[config.mk]
export PLATFORM = asap7
export DESIGN_NAME = player_mover
export DESIGN_NICKNAME = d
export VERILOG_FILES = /design/src/rtl/game_pkg.sv /design/src/rtl/move_tick_gen.sv /design/src/rtl/player_mover.sv
export SDC_FILE = /design/constraint.sdc
export NUM_CORES = 1
export LEC_CHECK = 0
export BUFFER_PORTS_ARGS = -buffer_cell BUFx2_ASAP7_75t_R
export CAP_MARGIN = 40
export CORE_ASPECT_RATIO = 1.25
export CORE_MARGIN = 1
export CORE_UTILIZATION = 35
export CORNER = BC
export DETAILED_ROUTE_END_ITERATION = 16
export RECOVER_POWER = 25
export SKIP_LAST_GASP = 1
export SYNTH_ARGS = -nofsm -noshare
export SYNTH_HDL_FRONTEND = slang
export SYNTH_HIERARCHICAL = 1
export SYNTH_MINIMUM_KEEP_SIZE = 0
export SYNTH_SLANG_ARGS = --single-unit
export TNS_END_PERCENT = 5
[constraint.sdc]
# times in ps, capacitances in fF
create_clock -name clk -period 720 [get_ports clk]
set_input_delay 108 -clock clk [delete_from_list [all_inputs] [get_ports clk]]
set_output_delay 108 -clock clk [all_outputs]
set_load 3 [all_outputs]
[src/rtl/game_pkg.sv]
// rtl/game_pkg.sv - shared screen geometry, position types and mover state encoding
package game_pkg;

  localparam int SCREEN_W = 640;
  localparam int SCREEN_H = 480;

  typedef logic [9:0] pos_x_t;
  typedef logic [8:0] pos_y_t;

  typedef enum logic [1:0] {
    ST_PLAY     = 2'd0,
    ST_FROZEN   = 2'd1,
    ST_FINISHED = 2'd2
  } mover_state_t;

  // Move one axis by dir*step and pin the result inside 0..max_pos.
  function automatic int clamp_step(input int pos, input int dir, input int step,
                                    input int max_pos);
    int t;
    t = pos + dir * step;
    if (t < 0) return 0;
    if (t > max_pos) return max_pos;
    return t;
  endfunction

endpackage

[src/rtl/move_tick_gen.sv]
// rtl/move_tick_gen.sv - free-running 0..TICK_DIV-1 counter producing the movement tick
module move_tick_gen #(
  parameter int TICK_DIV = 833333
) (
  input  logic clk,
  input  logic reset,
  input  logic clear,
  output logic tick
);

  localparam int CW = (TICK_DIV > 2) ? $clog2(TICK_DIV) : 1;
  localparam logic [CW-1:0] LAST = CW'(TICK_DIV - 1);

  logic [CW-1:0] count;

  assign tick = (count == LAST);

  always_ff @(posedge clk or negedge reset) begin
    if (!reset) begin
      count <= '0;
    end else if (clear || tick) begin
      count <= '0;
    end else begin
      count <= count + CW'(1);
    end
  end

endmodule

[src/rtl/player_mover.sv]
// rtl/player_mover.sv - tick-paced player position with edge saturation and play/frozen/finished FSM
// Define PLAYER_MOVER_DIAG_EN to let x and y both move on the same tick.
module player_mover
  import game_pkg::*;
#(
  parameter int START_X  = 320,
  parameter int START_Y  = 440,
  parameter int STEP     = 4,
  parameter int TICK_DIV = 833333,
  parameter int FINISH_Y = 20
) (
  input  logic       clk,
  input  logic       reset,
  input  logic       btn_left,
  input  logic       btn_right,
  input  logic       btn_up,
  input  logic       btn_down,
  input  logic       freeze,
  input  logic       restart,
  output logic [9:0] current_x,
  output logic [8:0] current_y,
  output logic       step_valid,
  output logic       at_finish
);

  localparam pos_x_t START_XV = pos_x_t'(START_X);
  localparam pos_y_t START_YV = pos_y_t'(START_Y);

  mover_state_t state_q, state_d;
  pos_x_t       x_q, x_d;
  pos_y_t       y_q, y_d;
  logic         sv_q, sv_d;
  logic         tick;
  int           dx, dy, nx, ny;

  move_tick_gen #(
    .TICK_DIV(TICK_DIV)
  ) u_tick (
    .clk  (clk),
    .reset(reset),
    .clear(restart),
    .tick (tick)
  );

  always_comb begin
    state_d = state_q;
    x_d     = x_q;
    y_d     = y_q;
    sv_d    = 1'b0;
    dx      = 0;
    dy      = 0;

    // Opposing buttons cancel on their axis.
    if (btn_right && !btn_left) dx = 1;
    else if (btn_left && !btn_right) dx = -1;
    if (btn_down && !btn_up) dy = 1;
    else if (btn_up && !btn_down) dy = -1;
`ifndef PLAYER_MOVER_DIAG_EN
    if (dy != 0) dx = 0;
`endif

    nx = clamp_step(int'(x_q), dx, STEP, SCREEN_W - 1);
    ny = clamp_step(int'(y_q), dy, STEP, SCREEN_H - 1);

    if (restart) begin
      state_d = ST_PLAY;
      x_d     = START_XV;
      y_d     = START_YV;
    end else if (state_q == ST_PLAY) begin
      if (freeze) begin
        state_d = ST_FROZEN;
      end else if (tick) begin
        x_d  = pos_x_t'(nx);
        y_d  = pos_y_t'(ny);
        sv_d = (x_d != x_q) || (y_d != y_q);
        if (ny <= FINISH_Y) state_d = ST_FINISHED;
      end
    end
  end

  always_ff @(posedge clk or negedge reset) begin
    if (!reset) begin
      state_q <= ST_PLAY;
      x_q     <= START_XV;
      y_q     <= START_YV;
      sv_q    <= 1'b0;
    end else begin
      state_q <= state_d;
      x_q     <= x_d;
      y_q     <= y_d;
      sv_q    <= sv_d;
    end
  end

  assign current_x  = x_q;
  assign current_y  = y_q;
  assign step_valid = sv_q;
  assign at_finish  = (state_q == ST_FINISHED);

endmodule

==> flow_summary.json, run 1 <==
{
  "drive_gt1_frac": 0.278,
  "portBuffers": 28,
  "die_y_um": 15.1,
  "cts_tree": "built",
  "setup_viol": 0,
  "synthArstFlopShare": 1.00,
  "cts_resized": 0,
  "tightest_slew_ps": 159,
  "pre_cts_ws_ps": 209,
  "grt_max_degree": 43,
  "yosys.area.top_type": "DFFASRHQNx1",
  "slew_viol_final": 0,
  "power_mw": 0.145,
  "n_fill_cell": 718,
  "cts_max_path_buffers": 2,
  "ios": 29,
  "dp_hpwl_um": 758,
  "place_area_um2": 53.3,
  "cts_buffers": 5,
  "fin_crit_sh": 0.655,
  "final_hold_viol_count": 0,
  "nNetsFinal": 434,
  "maxSlewHeadroom": 0.504,
  "diodes": 0,
  "cts_hold_buf": 0,
  "synth_most_common_cell": "DFFASRHQNx1",
  "cts_setup_buffers": 0,
  "finalSetupTns_ps": 0,
  "clk_pin_slew_ps": 19,
  "cp_max_fo": 16,
  "initial_core_util": 0.357,
  "synth_top_area_frac": 0.330,
  "yosysSeqAreaShare": 0.330,
  "utilization": 0.402,
  "hold_class": "reg -> reg",
  "finalWorstPathRequiredPeriod_ps": 471,
  "num_rows": 48,
  "fp.dieW_um": 12.5,
  "cp.arrival_ps": 511,
  "wire_per_inst_um": 1.94,
  "yosys_warnings": 33,
  "cp-end-kind": "register",
  "ir_worst_vdd_uv": 784,
  "routed-via-count": 3638,
  "routed_wl_um": 1010,
  "groute.usage.overall": 0.0671,
  "viasPerCell": 6.98,
  "drc": 0,
  "rrSetupSlack_ps": 348,
  "overflow": 0,
  "cts_max_level": 2,
  "worstPathRequired_ps": 759,
  "clk_latency_ps": 44,
  "leakage_nw": 29.7,
  "first_global_vias": 3352,
  "final_cell_area_um2": 54.2,
  "clockRootBuffer": "BUFx4",
  "synth-seq-cells": 42,
  "clock-sinks": 42,
  "criticalPathCategory": "in -> reg",
  "synthCells": 366,
  "finalClockSkew_ps": 3.48,
  "gp_congestion": 0.548,
  "fmax_mhz": 2120,
  "drv_cap": 0,
  "die_area_um2": 189,
  "rsz0062_at_grt": "false",
  "ys_types": 41,
  "coreArea_um2": 135,
  "drtPass1Iterations": 4,
  "netlist_top_cells_count": "DFFASRHQNx1, INVx1, AND3x1",
  "status": "complete, no violations",
  "syn2layout_area_growth_pct": 12.5,
  "ant_nets": 0,
  "grt_pass1_wl_um": 1640,
  "start_kind": "input port",
  "p_per_area_nw_per_um2": 2670,
  "drt_iter0_drc": 112,
  "layout_setup_ws_ps": 249,
  "syn_area_um2": 48.2,
  "ys.flop_type": "DFFASRHQNx1",
  "synthTopCellsByArea": "DFFASRHQNx1, AND3x1, NAND2x1",
  "avgSynthCellArea_um2": 0.132
}
-- cell usage in the layout, fill, tap and decap left out, types with 3 or more instances in the layout --
master	instances
OR3x1	18
TIEHIx1	42
INVx1	37
AND3x1	32
AO21x1	21
NOR2x1	7
NAND3x1	3
BUFx2	28
AO32x1	7
BUFx4	5
OR4x1	13
AND2x2	18
AOI21x1	6
XOR2x2	4
OAI21x1	11
AND4x1	8
AOI22x1	4
OA21x2	13
DFFASRHQNx1	42
OR2x2	9
NAND2x1	30
AO221x1	4
OA211x2	13
XNOR2x2	16
OR5x1	7
-- worst paths after layout --
path,to,start,cells after the start
min in group asynchronous,u_tick/count[13],reset,1
hold reg to reg,state_q[0],state_q[0],1
hold / removal,state_q[0],state_q[0],1
setup reg to reg,step_valid,current_x[7],9
max in group asynchronous,current_x[6],reset,1
setup / recovery,step_valid,btn_up,13
-- critical path, cell delays in order --
cell and delay (ps):
BUFx2 20, XNOR2x1 27, AND3x1 62, INVx5 16
FAx1 31, AND5x1 35, AO221x1 30, XNOR2x2 30
OA211x2 22, OA211x2 39, OA211x2 37, OR5x1 27
OA31x2 17
-- per-stage QoR --
stage | hold slack [ps] | std cells
final | 40.4 | 521
after global routing | 41.6 | 521
after CTS | 40.2 | 521
after detailed placement | 39.8 | 513
after global placement | 39.5 | 513
after floorplan | 38.1 | 406
-- final cells by class --
class,instances,area [um2],area share
tie,42,1.84,0.0339
multi-input combinational,266,28.9,0.534
timing repair buffer,28,2.04,0.0376
tap,96,2.80,0.0516
sequential,42,15.9,0.294
inverter,39,1.78,0.0328
clock inverter,2,0.175,0.00323
clock buffer,6,0.744,0.0137
-- logic make-up (layout without fill, tap and decap cells) --
logic type	count (synthesis)	count (layout)	synth area share
flops	42	42	0.330
other cells	2	42	0.00181
fa+ha+maj	2	2	0.00847
simple gates	151	151	0.294
compound gates	91	91	0.224
buf+inv	56	75	0.0675
xor+xnor	22	22	0.0738
-- sequential cells by signal (all words and copies together), names as in the netlist --
| signal | cells |
|---|---|
| current_x | 10 |
| current_y | 9 |
| state_q | 2 |
| step_valid | 1 |
| u_tick/count | 20 |
-- routing by layer --
metal | global-route usage | wire [um] | vias to the layer above | part of all wire
M7 | 0 | 0 | - | 0
M6 | 0 | 0 | 0 | 0
M5 | 0.0141 | 14 | 0 | 0.014
M4 | 0.0141 | 69 | 20 | 0.068
M3 | 0.146 | 544 | 193 | 0.54
M2 | 0.150 | 379 | 2048 | 0.38
M1 | - | - | 1377 | -
-- power breakdown --
group / leakage [nW] / internal, mW / switching, mW
clock network: 0.739 / 0.0279 / 0.0317
registers: 4.43 / 0.0545 / 0.00126
logic: 24.5 / 0.0121 / 0.0173
No activity file was read; power rests on OpenSTA's default activity.
==> inputs of run 2 (changes only) <==
clock period = 470 ps   (was 720 ps; I/O delays follow)
==> run 2 against run 1 <==
  * Clock power increased by 53%
  * Count of clock-buffer cells in the layout is 1 higher
  * Non-clock buffer count up 1
  * Via count grew 1.4%
  * Combinational power rose by 54%
  * Clock skew is 0.20 ps lower
  * Setup slack got worse by 170 ps
  * Utilization rose by 0.065 points
  * Power grew 53%
  * Hold slack gained 0.52 ps
  * Critical path type unchanged
==> flow_summary.json, run 2 (same netlist as run 1, synthesis figures left out) <==
{
  "status": "complete, no violations",
  "tightest_slew_ps": 151,
  "finalSetupTns_ps": 0,
  "initial_core_util": 0.357,
  "cp-end-kind": "register",
  "drive_gt1_frac": 0.279,
  "p_per_area_nw_per_um2": 4080,
  "dpl.cell_count": 514,
  "wire_per_inst_um": 1.95,
  "num_rows": 48,
  "grt_pass1_wl_um": 1630,
  "power_mw": 0.222,
  "coreArea_um2": 135,
  "finalWorstPathRequiredPeriod_ps": 393,
  "syn2layout_area_growth_pct": 12.7,
  "maxSlewHeadroom": 0.529,
  "wl_m3_um": 542,
  "drc": 0,
  "utilization": 0.402,
  "layout_setup_ws_ps": 76.7,
  "cts_max_level": 2,
  "viasPerCell": 7.07,
  "final_hold_viol_count": 0,
  "cts_hold_buf": 0,
  "portBuffers": 28,
  "diodes": 0,
  "cts_max_path_buffers": 2,
  "wl_m2_um": 374,
  "groute.usage.overall": 0.0664,
  "grt_max_degree": 43,
  "rsz0062_at_grt": "false",
  "hold_class": "reg -> reg",
  "finalClockSkew_ps": 3.27,
  "place_area_um2": 53.4,
  "cts_resized": 0,
  "cts_buffers": 5,
  "clk_latency_ps": 44,
  "drtPass1Iterations": 3,
  "pre_cts_ws_ps": 37.0,
  "fin_hold_ws_ps": 40.9,
  "dp_hpwl_um": 762,
  "cp.arrival_ps": 432,
  "start_kind": "input port",
  "worstPathRequired_ps": 508,
  "gp_congestion": 0.545,
  "regMostFlops": "u_tick/count",
  "clock-sinks": 42,
  "leakage_nw": 29.7,
  "overflow": 0,
  "fin_crit_sh": 0.837,
  "ios": 29,
  "ir_worst_vdd_uv": 1680,
  "clk_pin_slew_ps": 18,
  "layout_common_cells": "DFFASRHQNx1, TIEHIx1, INVx1",
  "drt_iter0_drc": 93,
  "routed_wl_um": 1020,
  "nNetsFinal": 435,
  "cp_max_fo": 15,
  "largest_reg_flops": 20,
  "drv_cap": 0,
  "criticalPathCategory": "in -> reg",
  "first_global_vias": 3376,
  "cts_tree": "built",
  "routed-via-count": 3690,
  "final_cell_area_um2": 54.3,
  "fmax_mhz": 2540,
  "clockRootBuffer": "BUFx4",
  "fp.dieW_um": 12.5,
  "wl_m4_um": 82,
  "ant_nets": 0,
  "die_area_um2": 189,
  "slew_viol_final": 0,
  "die_y_um": 15.1,
  "final_cells": 522,
  "setup_viol": 0,
  "cts_setup_buffers": 0
}
## run 2: final cells by class
| type | instances | area [um2] |
|---|---|---|
| Multi-Input combinational cell | 266 | 28.9 |
| Fill cell | 709 | 80.7 |
| Inverter | 39 | 1.78 |
| Clock buffer | 7 | 0.816 |
| Clock inverter | 1 | 0.102 |
| Timing Repair Buffer | 29 | 2.13 |
| Tie cell | 42 | 1.84 |
| Tap cell | 96 | 2.80 |
| Sequential cell | 42 | 15.9 |
## run 2: path summary, 6_finish.rpt
check,slack [ps],cells after the start,endpoint,start
setup / recovery,77,12,step_valid,btn_up
hold / removal,41,1,state_q[0],state_q[0]
setup reg to reg,98,9,step_valid,current_x[7]
hold reg to reg,41,1,state_q[0],state_q[0]
max in group asynchronous,354,1,current_x[6],reset
min in group asynchronous,52,1,u_tick/count[14],reset
## run 2: critical path, stage by stage
cell	delay [ps]
BUFx2	20
XOR2x2	31
OR3x1	35
FAx1	32
AND5x1	36
AO221x1	29
XNOR2x2	30
OA211x2	22
OA211x2	40
OA211x2	37
OR5x1	27
OA31x2	18
## run 2: report_power, final
group	internal (mW)	switching, mW	total, mW
Clock	0.0443	0.0467	0.0910
Sequential	0.0835	0.00194	0.0854
Combinational	0.0186	0.0265	0.0452
## run 2: routing by layer
metal | part of all wire | global-route usage | up-vias
M1 | - | - | 1378
M2 | 0.37 | 0.151 | 2069
M3 | 0.53 | 0.141 | 218
M4 | 0.081 | 0.0141 | 25
M5 | 0.019 | 0.0143 | 0
M6 | 0 | 0 | 0
M7 | 0 | 0 | -
==> inputs of run 3 (changes only) <==
clock period = 360 ps   (was 470 ps; I/O delays follow)
==> run 3 against run 2 <==
  * Count of clock-buffer cells in the layout is 1 lower
  * Non-clock buffer count is 33 higher
  * Critical path depth stayed put
  * Flip-flop and latch count stayed put
  * Global-route usage is 0.47 points higher
  * Setup slack worse by 54 ps
  * Clock power is 33% higher
  * Cell count is 6.3% higher
  * Register-to-register slack worse by 76 ps
  * Hold slack worse by 13 ps
  * Final area is 5.4% higher
  * Largest power group unchanged
==> flow_summary.json, run 3 (same netlist as run 1, synthesis figures left out) <==
{
  "coreArea_um2": 135,
  "die_y_um": 15.1,
  "finalWorstPathRequiredPeriod_ps": 337,
  "layout_common_cells": "DFFASRHQNx1, TIEHIx1, INVx1",
  "clockRootBuffer": "BUFx4",
  "drive_gt1_frac": 0.333,
  "nNetsFinal": 468,
  "place_area_um2": 56.4,
  "slowest_stage": "DFFASRHQNx1",
  "crit_top_cell": "OR5x1",
  "syn2layout_area_growth_pct": 18.8,
  "fin_crit_sh": 0.937,
  "r2r-start": "current_y[2]",
  "first_global_vias": 3548,
  "finalSetupTns_ps": 0,
  "crit_path_end": "step_valid",
  "cts_hold_buf": 0,
  "portBuffers": 28,
  "critical_path.startpoint": "current_y[2]",
  "hold_class": "in -> reg",
  "rr_endpoint": "step_valid",
  "drv_cap": 0,
  "final_hold_viol_count": 0,
  "worstPathRequired_ps": 391,
  "slew_viol_final": 0,
  "ir_worst_vdd_uv": 1800,
  "viasPerCell": 6.87,
  "final_cell_area_um2": 57.3,
  "p_per_area_nw_per_um2": 5210,
  "drt_iter0_drc": 77,
  "routed_wl_um": 1090,
  "cts_max_path_buffers": 2,
  "cts_resized": 0,
  "cts_setup_buffers": 0,
  "drtPass1Iterations": 4,
  "initial_core_util": 0.357,
  "start_kind": "register",
  "rsz0062_at_grt": "false",
  "fin_hold_ws_ps": 27.7,
  "wl_m3_um": 601,
  "grt_pass1_wl_um": 1730,
  "slowest_delay_ps": 52,
  "groute.usage.overall": 0.0710,
  "leakage_nw": 33.5,
  "wl_m2_um": 398,
  "regMostFlops": "u_tick/count",
  "clock-sinks": 42,
  "critical-path-top-delay-family": "simple AND/OR/NAND/NOR gates",
  "fp.dieW_um": 12.5,
  "n_fill_cell": 706,
  "tightest_slew_ps": 149,
  "grt_max_degree": 43,
  "largest_reg_flops": 20,
  "maxSlewHeadroom": 0.535,
  "clk_latency_ps": 44,
  "crit_buf_inv": 2,
  "cts_max_level": 2,
  "fmax_mhz": 2960,
  "overflow": 0,
  "drc": 0,
  "num_rows": 48,
  "routed-via-count": 3811,
  "utilization": 0.424,
  "cp_max_fo": 7,
  "r2r_cells": 12,
  "wl_m4_um": 65,
  "rrSetupSlack_ps": 23,
  "cp.depth": 12,
  "path_cells": "INVx1 -> AND2x2 -> FAx1 -> AND5x1 -> AO21x1 -> XNOR2x2 -> OR5x1 -> BUFx3 -> AO31x2 -> NAND3x1 -> OR5x1 -> OA31x2",
  "wire_per_inst_um": 1.97,
  "ant_nets": 0,
  "setup_viol": 0,
  "diodes": 0,
  "cp.arrival_ps": 369,
  "criticalPathCategory": "reg -> reg",
  "cp-end-kind": "register",
  "status": "complete, no violations",
  "die_area_um2": 189,
  "cts_tree": "built",
  "dp_hpwl_um": 837,
  "gp_congestion": 0.548,
  "clk_pin_slew_ps": 21,
  "cts_buffers": 5,
  "ios": 29,
  "finalClockSkew_ps": 3.32
}
==> run 3: layout make-up <==
type / count / area (um2) / area share
multi-input combinational: 266 / 29.0 / 0.505
sequential: 42 / 15.9 / 0.278
timing repair buffer: 62 / 5.07 / 0.0886
tap: 96 / 2.80 / 0.0489
tie: 42 / 1.84 / 0.0321
inverter: 39 / 1.78 / 0.0311
clock buffer: 6 / 0.744 / 0.0130
clock inverter: 2 / 0.175 / 0.00305
==> run 3: per-layer routing <==
metal,track usage,up-vias,share of wire
M1,-,1445,-
M2,0.152,2181,0.36
M3,0.160,159,0.55
M4,0.0123,26,0.060
M5,0.0167,0,0.023
M6,0,0,0
M7,0,-,0
==> run 3: worst min path at each step <==
stage               depth (start not counted)      endpoint  startpoint  slack (ps)
floorplan                                   0  current_x[6]       reset          28
global placement                            1    state_q[0]  state_q[0]          40
detailed placement                          1    state_q[0]  state_q[0]          41
CTS                                         2    state_q[0]     restart          26
global route                                2    state_q[0]     restart          26
finish                                      2    state_q[0]     restart          28
==> run 3: report_power, final <==
part | switching (mW) | internal (mW) | total [mW]
registers | 0.00255 | 0.109 | 0.111
clock network | 0.0648 | 0.0559 | 0.121
logic | 0.0366 | 0.0298 | 0.0665
==> run 3: stage by stage <==
step | worst slack [ps] | std cells | power (mW)
2_1_floorplan | -10.1 | 406 | 0.164
3_3_place_gp | -20.9 | 547 | 0.181
3_5_place_dp | -19.6 | 547 | 0.181
4_1_cts | 23.8 | 555 | 0.301
5_1_grt | 14.5 | 555 | 0.308
6_report | 22.5 | 555 | 0.299
